==> config.mk <==
export PLATFORM = ihp-sg13g2
export DESIGN_NAME = accum_capture_sequencer
export DESIGN_NICKNAME = d
export VERILOG_FILES = /design/src/rtl/accum_capture_sequencer.sv
export SDC_FILE = /design/constraint.sdc
export NUM_CORES = 1
export LEC_CHECK = 0
export ABC_AREA = 1
export BUFFER_PORTS_ARGS = -buffer_cell sg13g2_buf_2
export CELL_PAD_IN_SITES_DETAIL_PLACEMENT = 1
export CELL_PAD_IN_SITES_GLOBAL_PLACEMENT = 2
export CORE_MARGIN = 22
export CORE_UTILIZATION = 40
export CTS_BUF_LIST = sg13g2_buf_4
export DETAILED_ROUTE_END_ITERATION = 12
export PLACE_DENSITY_LB_ADDON = 0.15
export SLEW_MARGIN = 30
export SYNTH_ARGS = -nofsm -noshare
export SYNTH_HDL_FRONTEND = slang
export SYNTH_SLANG_ARGS = --single-unit
export TNS_END_PERCENT = 5
==> constraint.sdc <==
create_clock -name clk -period 2.5 [get_ports clk]
set_clock_uncertainty 0.15 [all_clocks]
set_input_delay 0.75 -clock clk [delete_from_list [all_inputs] [get_ports clk]]
set_output_delay 0.75 -clock clk [all_outputs]
set_load 0.005 [all_outputs]
==> src/rtl/accum_capture_sequencer.sv <==
// accum_capture_sequencer
// Sequences one averaging run of NUM_AVG triggered events for the data
// accumulator: clears it, arms a rising-crossing threshold trigger on the raw
// ADC stream, strobes one capture per event, holds off re-triggering while a
// record is processed, and waits for the output FIFO to drain at the end.

module accum_capture_sequencer #(
    parameter int RECORD_LEN = 128,
    parameter int HOLDOFF    = 8,
    parameter int NUM_AVG    = 4
) (
    input  logic              clk,
    input  logic              rst,
    input  logic              start,
    input  logic              abort,
    input  logic signed [7:0] inputData,
    input  logic signed [7:0] threshold,
    input  logic              forceTrig,
    input  logic              dataEmpty,
    output logic              dataCaptureStrobe,
    output logic              accumRst,
    output logic              busy,
    output logic              runDone,
    output logic [7:0]        eventCount,
    output logic              triggerLost
);

    // Dead window after a strobe: record processing plus holdoff.
    localparam int               WINDOW   = RECORD_LEN + HOLDOFF;
    localparam int               WIN_W    = (WINDOW > 1) ? $clog2(WINDOW) : 1;
    localparam logic [WIN_W-1:0] WIN_LOAD = WIN_W'(WINDOW - 1);
    localparam logic [7:0]       AVG_LAST = 8'(NUM_AVG);

    typedef enum logic [2:0] {
        IDLE,
        CLEAR,
        ARMED,
        CAPTURE,
        DRAIN,
        CLEAR_ABORT
    } state_t;

    state_t            state;
    logic signed [7:0] s0;
    logic signed [7:0] s1;
    logic [WIN_W-1:0]  win_cnt;
    logic              clr_phase;
    logic              empty_seen;
    logic              trig;
    logic              abort_go;
    logic [7:0]        next_count;

    // Both operands are signed, so this is a two's-complement compare; the
    // pair (s0 below, s1 at/above) only matches on a rising crossing.
    assign trig       = ((s0 < threshold) && (s1 >= threshold)) || forceTrig;
    assign abort_go   = abort && (state != IDLE) && (state != CLEAR_ABORT);
    assign next_count = eventCount + 8'd1;
    assign busy       = (state != IDLE);

    // Two-stage sample delay; together with the registered strobe this gives
    // the fixed 2-cycle crossing-to-strobe latency the accumulator expects.
    // NOTE: sequential state uses non-blocking assignments so every register
    // samples the pre-edge values of the others, independent of block order.
    always_ff @(posedge clk) begin
        if (rst) begin
            s1 <= '0;
            s0 <= '0;
        end else begin
            s1 <= inputData;
            s0 <= s1;
        end
    end

    // Run sequencer: state, counters and all registered outputs.
    // NOTE: reset is synchronous and shared with the accumulator, so it is
    // tested first inside the clocked block and overrides abort and start.
    always_ff @(posedge clk) begin
        if (rst) begin
            state             <= IDLE;
            dataCaptureStrobe <= 1'b0;
            accumRst          <= 1'b0;
            runDone           <= 1'b0;
            eventCount        <= '0;
            triggerLost       <= 1'b0;
            win_cnt           <= '0;
            clr_phase         <= 1'b0;
            empty_seen        <= 1'b0;
        end else begin
            dataCaptureStrobe <= 1'b0;
            runDone           <= 1'b0;

            if (abort_go) begin
                state     <= CLEAR_ABORT;
                accumRst  <= 1'b1;
                clr_phase <= 1'b0;
            end else begin
                case (state)
                    IDLE: begin
                        if (start) begin
                            state       <= CLEAR;
                            accumRst    <= 1'b1;
                            clr_phase   <= 1'b0;
                            eventCount  <= '0;
                            triggerLost <= 1'b0;
                        end
                    end

                    CLEAR: begin
                        if (clr_phase) begin
                            state    <= ARMED;
                            accumRst <= 1'b0;
                        end else begin
                            clr_phase <= 1'b1;
                        end
                    end

                    ARMED: begin
                        if (trig) begin
                            state             <= CAPTURE;
                            dataCaptureStrobe <= 1'b1;
                            win_cnt           <= WIN_LOAD;
                        end
                    end

                    CAPTURE: begin
                        // A trigger during the dead window is dropped but
                        // remembered, including on the final window cycle.
                        if (trig) begin
                            triggerLost <= 1'b1;
                        end
                        if (win_cnt == '0) begin
                            eventCount <= next_count;
                            empty_seen <= 1'b0;
                            state      <= (next_count == AVG_LAST) ? DRAIN : ARMED;
                        end else begin
                            win_cnt <= win_cnt - 1'b1;
                        end
                    end

                    DRAIN: begin
                        if (dataEmpty) begin
                            if (empty_seen) begin
                                runDone <= 1'b1;
                                state   <= IDLE;
                            end else begin
                                empty_seen <= 1'b1;
                            end
                        end else begin
                            empty_seen <= 1'b0;
                        end
                    end

                    CLEAR_ABORT: begin
                        if (clr_phase) begin
                            state    <= IDLE;
                            accumRst <= 1'b0;
                        end else begin
                            clr_phase <= 1'b1;
                        end
                    end

                    default: begin
                        state    <= IDLE;
                        accumRst <= 1'b0;
                    end
                endcase
            end
        end
    end

endmodule

# == After elaboration in Yosys (flattened, before gate mapping) ==
# Index checks and enable logic that the tools add are counted.
# totals
in_bits,22
wordCells,98
out_inout_bits,13
reg_bits,41
# op_classes
n_mux,29
n_eq_ne,25
bitwise,4
order_cmp,2
addsub,2
n_reduce_logical,24
# op_table
operator,n
8-bit two-way mux,4
8-bit case mux with 2 select lines,2
3-bit two-way mux,9
3-bit inequality test (second input constant),8
2-bit inequality test (second input constant),9
3-bit case mux with 6 select lines,1
7-bit AND reduction,2
4-bit AND reduction,3
1-bit two-way mux,9
8-bit by 1-bit adder with 8-bit output (second input constant),1
8-bit by 3-bit == test with 1-bit output (second input constant),1
8-bit >= comparator,1
8-bit zero test,1
8-bit less-than comparator,1
2-bit nonzero test,4
8-bit by 1-bit subtractor with 8-bit output (second input constant),1
3-bit by 2-bit == test with 1-bit output (second input constant),2
3-bit == test (second input constant),2
1-bit case mux with 2 select lines,3
3-bit AND reduction,2
3-bit OR reduction,2
1-bit inverter,4
2-bit OR reduction,2
4-bit OR reduction,1
9 further kinds,11

# == Depth between registers and ports, before layout ==
# Gate-level depths: netlist (run 1).
# depth
word_depth,6
depth_mapped,19
mapped_depth_nobuf,19

# == Least setup slack after synthesis (run 1) ==
# OpenSTA, ideal clock, no wires.
# synth_path
path_type,input to register
start,in threshold[2]
end,reg win_cnt[2]
setup_ns,0.124
path_stages,16
path_buffers,0
path_slack_ns,0.646
t_arrival_ns,1.580
required_ns,2.226
cell_sequence,nor2_1 nor2_1 nand2_1 nand2_1 nand2_1 nand2_1 nand2_1 nand2_1 nand2_1 nand2_1 nand2_1 nand3_1 nand2_2 inv_1 o21ai_1 a21oi_1
# synth_via
elab_chain_len,5
elab_cells_between_ends,6
classes_between,order compare (2); eq/ne (1); reduce/logical (3)
# synth_lines
element,line,text
"start, declared",17,"input logic signed [7:0] threshold,"
8-bit less-than comparator / 8-bit >= comparator (equally long branches),55,assign trig = ((s0 < threshold) && (s1 >= threshold)) || forceTrig;
1-bit logical AND (*),55,
1-bit logical OR (*),55,
2-bit inequality test (no line) (*),n/a,
4-bit AND reduction (no line) (*),n/a,
"end signal, assigned",136,win_cnt <= win_cnt - 1'b1;
"end, declared",46,logic [WIN_W-1:0] win_cnt;
# Every way passes the cells marked *; elsewhere a longest branch is shown, timed or not.
# A chain may end at the register's enable or synchronous reset.

# == Worst setup path in the final report (run 1) ==
# Ends and elaborated chain as after synthesis.

==> results of run 1 <==
-- synthesized netlist by cell type, types with 2 or more instances --
master / number / area, µm²
nor4_1: 3 / 32.7
nand3_1: 5 / 45.4
a21oi_1: 21 / 191
nor2_2: 5 / 54.4
nor3_1: 11 / 99.8
buf_1: 2 / 14.5
nand2b_1: 3 / 27.2
and3_1: 2 / 25.4
a22oi_1: 10 / 108
dfrbpq_1: 41 / 2010
nand2_2: 9 / 98.0
nor2_1: 36 / 261
a21oi_2: 2 / 29.0
inv_2: 3 / 21.8
nor3_2: 2 / 32.7
nand2_1: 42 / 305
o21ai_1: 13 / 118
inv_4: 2 / 21.8
inv_1: 45 / 245
nor2b_1: 14 / 127
nor2b_2: 2 / 25.4
-- power by group through the flow --
stage | clock [mW] | combinational [mW] | sequential (mW)
after global placement | 0 | 0.453 | 1.03
after floorplan | 0 | 0.335 | 1.02
after CTS | 0.315 | 0.461 | 1.02
final | 0.301 | 0.456 | 1.02
after global routing | 0.339 | 0.513 | 1.02
after detailed placement | 0 | 0.458 | 1.03
-- worst min path at each step --
| stage | slack (ps) | startpoint | to |
|---|---|---|---|
| 6_report | 120 | s1[0] | s0[0] |
| 4_1_cts | 130 | s1[0] | s0[0] |
| 3_3_place_gp | 110 | s1[0] | s0[0] |
| 5_1_grt | 140 | s1[0] | s0[0] |
| 2_1_floorplan | 100 | s1[0] | s0[0] |
| 3_5_place_dp | 110 | s1[0] | s0[0] |
-- cells by family after synthesis --
group | after synthesis | synth area share [%]
AOI/OAI and AO/OA | 48 | 11.9
xor gates and xnor gates | 1 | 0.364
buffers and inverters | 53 | 7.96
DFF | 41 | 50.3
other | 1 | 0.182
and+or+nand+nor | 137 | 29.3
-- final cells by class --
cell class,count,area share (%)
tie cells,41,6.25
inverters,50,6.05
clock inverters,7,0.800
repair buffers,39,7.24
multi-input cells,186,34.8
clock buffers,9,2.74
flip-flops and latches,41,42.2
-- metrics by stage --
stage	area, µm²	setup slack [ps]	power [mW]	hold WS (ps)
after floorplan	4280	646	1.35	98.6
after global placement	4600	403	1.48	112
after detailed placement	4600	384	1.49	113
after CTS	4760	635	1.79	125
after global routing	4760	440	1.87	143
final	4760	633	1.77	122
-- worst max-delay path: stages --
cell and delay, ps:
buf_2 70, nor2_1 60, nor2_1 40, nand2_1 40, nand2_1 50, nand2_1 40, nand2_1 50, nand2_1 40
nand2_1 50, nand2_1 40, nand2_1 50, nand2_1 50, nand3_1 160, nand2_2 130, inv_1 80, o21ai_1 90
a21oi_1 40
-- routing by layer --
metal   GRT usage, %  vias to the layer above  wire [µm]
Metal5             0                        -          4
Metal2          14.7                      756       4290
Metal1             -                     1059          -
Metal4             0                        2         84
Metal3          7.81                       13       3030
-- registers in the layout, indices dropped and copies added (netlist names) --
signal,cells
clr_phase,1
s0,8
runDone,1
win_cnt,8
eventCount,8
triggerLost,1
dataCaptureStrobe,1
state,3
s1,8
accumRst,1
empty_seen,1
==> impl_metrics.py, run 1 <==
metrics = {
    "run_status": {
        "result_of_the_run": "completed",
    },
    "routing": {
        "first_iter_violations": 69,
        "post_drt_via_cell_ratio": 4.91,
        "final_antenna_net_count": 0,
        "avgRoutedWirePerCell_um": 19.9,
        "routed_wl_um": 7410,
        "remaining_drc_errors": 0,
        "num_vias": 1830,
        "detail_route.first_pass.iterations": 4,
    },
    "yosys": {
        "postSynthRegisterBits": 41,
        "netlist_area_mm2": 0.00399,
        "synthesis.area_per_instance_um2": 14.2,
        "post_synth_num_cell_types": 29,
        "register_area_share_after_synthesis_pct": 50.3,
        "syn_inst": 281,
        "yosys_warnings": 1,
        "synth_top_flop_cell": "dfrbpq_1",
    },
    "sta": {
        "peak_clock_frequency_supported_by_timing_mhz": 536,
        "timing.max_slew.rel_slack_pct": 90.1,
        "worst_pin_slew_ps": 247,
        "hold_violations": 0,
        "period_minus_slack_ps": 1870,
        "drv_fanout": 0,
        "finalMaxSlewViolations": 0,
        "final_number_of_setup_violating_endpoints": 0,
        "final_min_period_over_clock_period_pct": 74.7,
        "finalSetupTns_ps": 0,
        "unrepaired_setup_endpoints_after_global_routing": "false",
    },
    "global_route": {
        "grt_remaining_overflow": 0,
        "antenna_found_initial": 0,
        "number_of_global_route_vias_before_repair": 2008,
        "gr_util_all_layers_pct": 5.41,
        "largest_net_degree_at_the_start_of_global_routing": 9,
        "global_route_wire_length_before_repair_um": 12200,
    },
    "critical_path": {
        "worstPathRequired_ps": 2460,
        "end_kind": "flip-flop",
        "setup.worst_path.start_class": "input port",
        "startpoint": "threshold[2]",
        "worstSetupPathType": "input port to flip-flop",
        "worstRegToRegCells": 13,
        "cp_data_arrival_time_ps": 1830,
        "reg2reg_to": "eventCount[7]",
        "worst-path-max-fanout": 8,
        "timing.rr.start": "state[0]",
        "r2r_slack_ps": 840,
        "setup.worst_path.end": "win_cnt[2]",
    },
    "clock_network": {
        "cts.sinks": 41,
        "clk_pin_slew_worst_paths_ps": 40,
        "cts-root-buf": "buf_4",
        "cts_hold_buffers": 0,
        "h-tree-depth": 3,
        "post_cts_resize_count": 0,
        "clock_path_buffers": 2,
        "clock_tree_from_tritoncts": "done",
        "post-cts-setup-buffers": 0,
        "cts_buffers": 9,
        "insertion_delay_ps": 230,
    },
    "die": {
        "floorplan.initialDensity_pct": 40.9,
        "io_pins": 35,
        "core.rowCount": 26,
        "chipHeight_um": 144,
        "tap_cell_count": 0,
        "placeable_core_area_mm2": 0.00977,
        "floorplan.die_area_mm2": 0.0207,
        "die-width_um": 144,
    },
    "pwr": {
        "swShare_pct": 27.4,
        "p_leak_nw": 290,
        "p_seq_share_pct": 57.3,
        "power_density_mw_per_mm2": 372,
        "combinationalPowerShare_pct": 25.7,
        "intPower_mw": 1.29,
        "power.switching_mw": 0.485,
        "vdd_ir_drop_max_uv": 10100,
        "pwr-share-clk_pct": 17.0,
    },
    "placed_design": {
        "sum_of_net_half_perimeters_after_detailed_placement_um": 6060,
        "placed_cells": 357,
        "io_buffer_count": 34,
        "gp_congestion": 0.481,
    },
    "hold_path": {
        "hold_class": "flip-flop to flip-flop",
        "worstHoldPathCells": 2,
    },
    "layout": {
        "fillers": 735,
        "area_delta_synth_final_pct": 19.4,
        "finalNetCount": 390,
        "antenna-diode-count": 0,
        "combined_area_of_the_multi_input_logic_cells_mm2": 0.00166,
        "most-common-layout-cells": "inv_1 (52), nand2_1 (42), dfrbpq_1 (41), tiehi (41), nor2_1 (36)",
        "share_of_final_layout_standard_cells_stronger_than_drive_strength_1_pct": 18.5,
        "final_core_util_pct": 48.8,
        "layout.area.seq_mm2": 0.00201,
        "layout.cells.most_common": "inv_1",
        "final_cells": 373,
    },
    "flow_run": {
        "cap_viol_max_count": 0,
    },
}
No activity file was read; power rests on OpenSTA's default activity.
==> run 2, diff against run 1 <==
Settings changed: CORE_UTILIZATION 40 to 37.
Clock period 2.5 ns to 1.73 ns, I/O delays scaled along.
==> impl_metrics.py, run 2 (synthesis gave the netlist of run 1 again) <==
metrics = {
    "routing": {
        "first_iter_violations": 52,
        "detail_route.first_pass.iterations": 4,
        "num_vias": 1892,
        "routed_wl_um": 7650,
        "post_drt_via_cell_ratio": 4.91,
        "metal2Wirelength_um": 4480,
        "routed-wl-metal3_um": 3140,
        "metal4_wirelength_um": 38,
        "remaining_drc_errors": 0,
        "avgRoutedWirePerCell_um": 19.9,
        "final_antenna_net_count": 0,
    },
    "clock_network": {
        "h-tree-depth": 3,
        "clock_path_buffers": 2,
        "cts_buffers": 9,
        "clk_pin_slew_worst_paths_ps": 40,
        "insertion_delay_ps": 240,
        "cts.sinks": 41,
        "clock_tree_from_tritoncts": "done",
        "cts-root-buf": "buf_4",
    },
    "die": {
        "die-width_um": 148,
        "io_pins": 35,
        "core.rowCount": 27,
        "floorplan.die_area_mm2": 0.0219,
        "floorplan.initialDensity_pct": 37.7,
        "chipHeight_um": 148,
        "placeable_core_area_mm2": 0.0106,
        "tap_cell_count": 0,
    },
    "hold_path": {
        "hold_path_end": "s0[0]",
        "hold_class": "flip-flop to flip-flop",
        "worstHoldPathCells": 2,
        "timing.hold.worst.start": "s1[0]",
    },
    "placed_design": {
        "dp_slack_ps": -205,
        "sum_of_net_half_perimeters_after_detailed_placement_um": 6250,
        "placed_cells": 364,
        "io_buffer_count": 34,
        "gp_congestion": 0.477,
    },
    "sta": {
        "final_number_of_setup_violating_endpoints": 0,
        "peak_clock_frequency_supported_by_timing_mhz": 617,
        "period_minus_slack_ps": 1620,
        "timing.max_slew.rel_slack_pct": 89.8,
        "finalSetupTns_ps": 0,
        "hold_violations": 0,
        "worst_pin_slew_ps": 255,
        "finalMaxSlewViolations": 0,
        "final_min_period_over_clock_period_pct": 93.7,
        "drv_fanout": 0,
        "fin_ws_ps": 109,
    },
    "global_route": {
        "antenna_found_initial": 0,
        "number_of_global_route_vias_before_repair": 2076,
        "grt_remaining_overflow": 0,
        "gr_util_all_layers_pct": 5.14,
        "largest_net_degree_at_the_start_of_global_routing": 9,
        "global_route_wire_length_before_repair_um": 12400,
    },
    "layout": {
        "finalNetCount": 402,
        "fillers": 788,
        "final_cells": 385,
        "area_delta_synth_final_pct": 22.3,
        "share_of_final_layout_standard_cells_stronger_than_drive_strength_1_pct": 20.0,
        "most-common-layout-cells": "inv_1 (51), dfrbpq_1 (41), tiehi (41)",
        "antenna-diode-count": 0,
        "layout.cells.most_common": "inv_1",
    },
    "pwr": {
        "vdd_ir_drop_max_uv": 5050,
        "p_leak_nw": 335,
        "power_density_mw_per_mm2": 534,
    },
    "critical_path": {
        "cp_data_arrival_time_ps": 1580,
        "end_kind": "flip-flop",
        "timing.critical_path.cells": "buf_2 -> nor2_1 -> nor2_1 -> nand2_1 -> nand2_1 -> nand2_1 -> nand2_1 -> nand2_1 -> nand2_2 -> nand2_2 -> nand2_2 -> nand2_2 -> nand3_1 -> nand2_2 -> buf_2 -> nand2_1 -> a21oi_1",
        "path_delay_family": "simple AND/OR/NAND/NOR gates",
        "worstSetupPathType": "input port to flip-flop",
        "worst-path-max-fanout": 7,
        "reg2reg_to": "state[2]",
        "critPathMaxStageDelay_ps": 140,
        "critPathBufInv": 2,
        "timing.rr.start": "win_cnt[0]",
        "critPathSlowestCell": "nand3_1",
        "worstRegToRegCells": 14,
        "setup.worst_path.start_class": "input port",
        "r2r_slack_ps": 140,
        "crit_path_frequent_cell": "nand2_1",
        "worstPathRequired_ps": 1690,
    },
    "run_status": {
        "result_of_the_run": "completed",
    },
    "flow_run": {
        "cap_viol_max_count": 0,
    },
}
==> run 2: cell count changes in the layout (fill, tap and decap cells not counted), sizes merged <==
cell,before,now
buf,48,60
==> run 2: metal layers <==
layer | track usage [%] | part of all wire, % | up-vias
Metal1 | - | - | 1090
Metal2 | 13.9 | 58 | 796
Metal3 | 7.48 | 41 | 6
Metal4 | 0 | 0.50 | 0
Metal5 | 0 | 0 | -
==> run 2: report_power, final <==
group	total [mW]	switching [mW]	internal (mW)
Sequential	1.47	0.0522	1.41
Clock	0.439	0.235	0.203
Combinational	0.703	0.432	0.271
Total	2.61	0.719	1.89
==> run 2: worst max path at each step <==
stage,cells past startpoint,slack [ps],from,end
CTS,17,50,threshold[2],win_cnt[2]
finish,17,110,threshold[1],win_cnt[3]
global route,17,-9,threshold[2],win_cnt[3]
floorplan,16,110,threshold[2],win_cnt[2]
detailed placement,17,-200,threshold[2],win_cnt[2]
global placement,17,-140,threshold[2],win_cnt[2]
==> run 2: area by class of cell <==
class / instances / area [µm²] / share of cell area, %
tie: 41 / 298 / 6.10
inverter: 50 / 290 / 5.95
timing repair buffer: 51 / 434 / 8.88
clock buffer: 9 / 131 / 2.68
multi-input combinational: 186 / 1680 / 34.5
clock inverter: 7 / 38.1 / 0.781
sequential: 41 / 2010 / 41.2
==> run 2: worst reg2reg max path, delay by kind of cell (launching register included) <==
kind            cells  stage delay [ps]
compound gates      1               80
buf+inv             1               60
flops               1              230
simple gates       12              960
==> run 2: stage by stage <==
step / power [mW] / instance area (µm²) / hold slack (ps) / util, %
floorplan: 1.95 / 4280 / 98.6 / -
CTS: 2.61 / 4820 / 142 / 45.5
detailed placement: 2.17 / 4650 / 129 / 43.9
global placement: 2.16 / 4650 / 113 / 43.9
global route: 2.76 / 4880 / 152 / 46.1
finish: 2.61 / 4880 / 136 / 46.1
==> run 2: timing repair <==
action / CTS / global route
setup endpoints to repair: 0 / 7
setup buffers: 0 / 5
gates resized for setup: 0 / 8
hold buffers: 0 / 0
endpoints found under the hold margin: 0 / 0
==> run 3, diff against run 2 <==
Settings changed: CORE_UTILIZATION 37 to 36, CTS_BUF_LIST sg13g2_buf_4 to unset.
==> impl_metrics.py, run 3 (synthesis gave the netlist of run 1 again) <==
metrics = {
    "routing": {
        "remaining_drc_errors": 0,
        "avgRoutedWirePerCell_um": 20.0,
        "metal2Wirelength_um": 4220,
        "num_vias": 1933,
        "routed-wl-metal3_um": 3480,
        "metal4_wirelength_um": 45,
        "final_antenna_net_count": 0,
        "first_iter_violations": 102,
        "post_drt_via_cell_ratio": 4.99,
        "routed_wl_um": 7740,
        "detail_route.first_pass.iterations": 4,
        "highest_layer": "Metal4",
    },
    "global_route": {
        "number_of_global_route_vias_before_repair": 2124,
        "gr_util_all_layers_pct": 5.10,
        "grt_remaining_overflow": 0,
        "antenna_found_initial": 0,
        "largest_net_degree_at_the_start_of_global_routing": 9,
        "global_route_wire_length_before_repair_um": 12500,
    },
    "die": {
        "io_pins": 35,
        "tap_cell_count": 0,
        "placeable_core_area_mm2": 0.0107,
        "die-width_um": 149,
        "chipHeight_um": 149,
        "core.rowCount": 27,
        "floorplan.initialDensity_pct": 37.2,
        "floorplan.die_area_mm2": 0.0223,
    },
    "sta": {
        "timing.max_slew.rel_slack_pct": 89.7,
        "period_minus_slack_ps": 1640,
        "worst_pin_slew_ps": 258,
        "final_number_of_setup_violating_endpoints": 0,
        "drv_fanout": 0,
        "hold-worst-slack_ps": 128,
        "finalSetupTns_ps": 0,
        "finalMaxSlewViolations": 0,
        "final_min_period_over_clock_period_pct": 94.8,
        "peak_clock_frequency_supported_by_timing_mhz": 609,
        "unrepaired_setup_endpoints_after_global_routing": "true",
        "hold_violations": 0,
    },
    "clock_network": {
        "clock_path_buffers": 2,
        "cts_hold_buffers": 0,
        "cts-root-buf": "buf_4",
        "clk_pin_slew_worst_paths_ps": 50,
        "h-tree-depth": 3,
        "cts_buffers": 9,
        "cts.sinks": 41,
        "insertion_delay_ps": 230,
        "clock_tree_from_tritoncts": "done",
    },
    "placed_design": {
        "gp_congestion": 0.497,
        "sum_of_net_half_perimeters_after_detailed_placement_um": 6390,
        "io_buffer_count": 34,
    },
    "flow_run": {
        "cap_viol_max_count": 0,
    },
    "critical_path": {
        "worst-path-max-fanout": 4,
        "cp_data_arrival_time_ps": 1600,
        "setup.worst_path.end": "state[2]",
        "worstSetupPathType": "input port to flip-flop",
        "startpoint": "threshold[1]",
        "reg2reg_to": "eventCount[7]",
        "timing.rr.start": "state[1]",
        "setup.worst_path.start_class": "input port",
        "worstPathRequired_ps": 1690,
        "r2r_slack_ps": 120,
        "worstRegToRegCells": 10,
        "end_kind": "flip-flop",
    },
    "pwr": {
        "power_density_mw_per_mm2": 532,
        "p_leak_nw": 341,
        "vdd_ir_drop_max_uv": 2620,
    },
    "run_status": {
        "result_of_the_run": "completed",
    },
    "layout": {
        "most-common-layout-cells": "inv_1 (52), dfrbpq_1 (41), tiehi (41)",
        "area_delta_synth_final_pct": 24.0,
        "layout.cells.most_common": "inv_1",
        "final_core_util_pct": 46.1,
        "finalNetCount": 404,
        "share_of_final_layout_standard_cells_stronger_than_drive_strength_1_pct": 21.7,
        "antenna-diode-count": 0,
    },
    "hold_path": {
        "hold_class": "flip-flop to flip-flop",
    },
}
==> run 3: cell count changes in the layout (fill, tap and decap cells not counted), sizes merged <==
cell | before | now
buf | 60 | 62
==> run 3: worst max-delay path, cell delays in order <==
cell     delay (ps)
buf_4            80
nand2_1          60
nand2_1          50
nand2_1          60
nand2_1          40
nand2_1          50
nand2_1          40
nand2_1          40
nand2_1          40
a21oi_1          70
nand2_2          40
nand3_1         120
buf_1           110
nand2_2          30
nand2_2          70
nand3_1          60
nand2_1          70
nor2b_2          50
==> run 3: how the worst min path moves through the flow <==
stage / cells past startpoint / startpoint / end
after global placement: 2 / s1[0] / s0[0]
after global routing: 2 / s1[0] / s0[0]
after floorplan: 2 / s1[0] / s0[0]
final: 2 / s1[0] / s0[0]
after detailed placement: 2 / s1[0] / s0[0]
after CTS: 2 / s1[0] / s0[0]
==> run 3: stage by stage <==
step	power, mW	setup slack [ps]	instances	instance area, µm²
3_3_place_gp	2.19	-138	370	4700
5_1_grt	2.79	-23.2	387	4950
6_report	2.63	89.2	387	4950
2_1_floorplan	1.95	107	321	4280
3_5_place_dp	2.20	-218	370	4700
4_1_cts	2.64	26.4	386	4870
==> run 3: cell type report <==
| class | instances | area [µm²] |
|---|---|---|
| clock buffers | 9 | 131 |
| multi-input cells | 186 | 1710 |
| fillers | 809 | 5780 |
| flip-flops and latches | 41 | 2010 |
| clock inverters | 7 | 38.1 |
| repair buffers | 53 | 475 |
| inverters | 50 | 288 |
| tie cells | 41 | 298 |
==> run 3: per-layer routing <==
metal,vias up,global-route usage (%)
Metal5,-,0
Metal4,0,0
Metal2,827,12.7
Metal1,1095,-
Metal3,11,8.22
==> run 3: repair_timing <==
item | 4_1_cts | 5_1_grt
resized for setup | 0 | 16
setup endpoints to repair | 0 | 13
setup buffers | 0 | 1
==> run 3: power breakdown <==
part / switching (mW) / internal (mW)
clock network: 0.231 / 0.203
registers: 0.0559 / 1.41
logic: 0.433 / 0.294
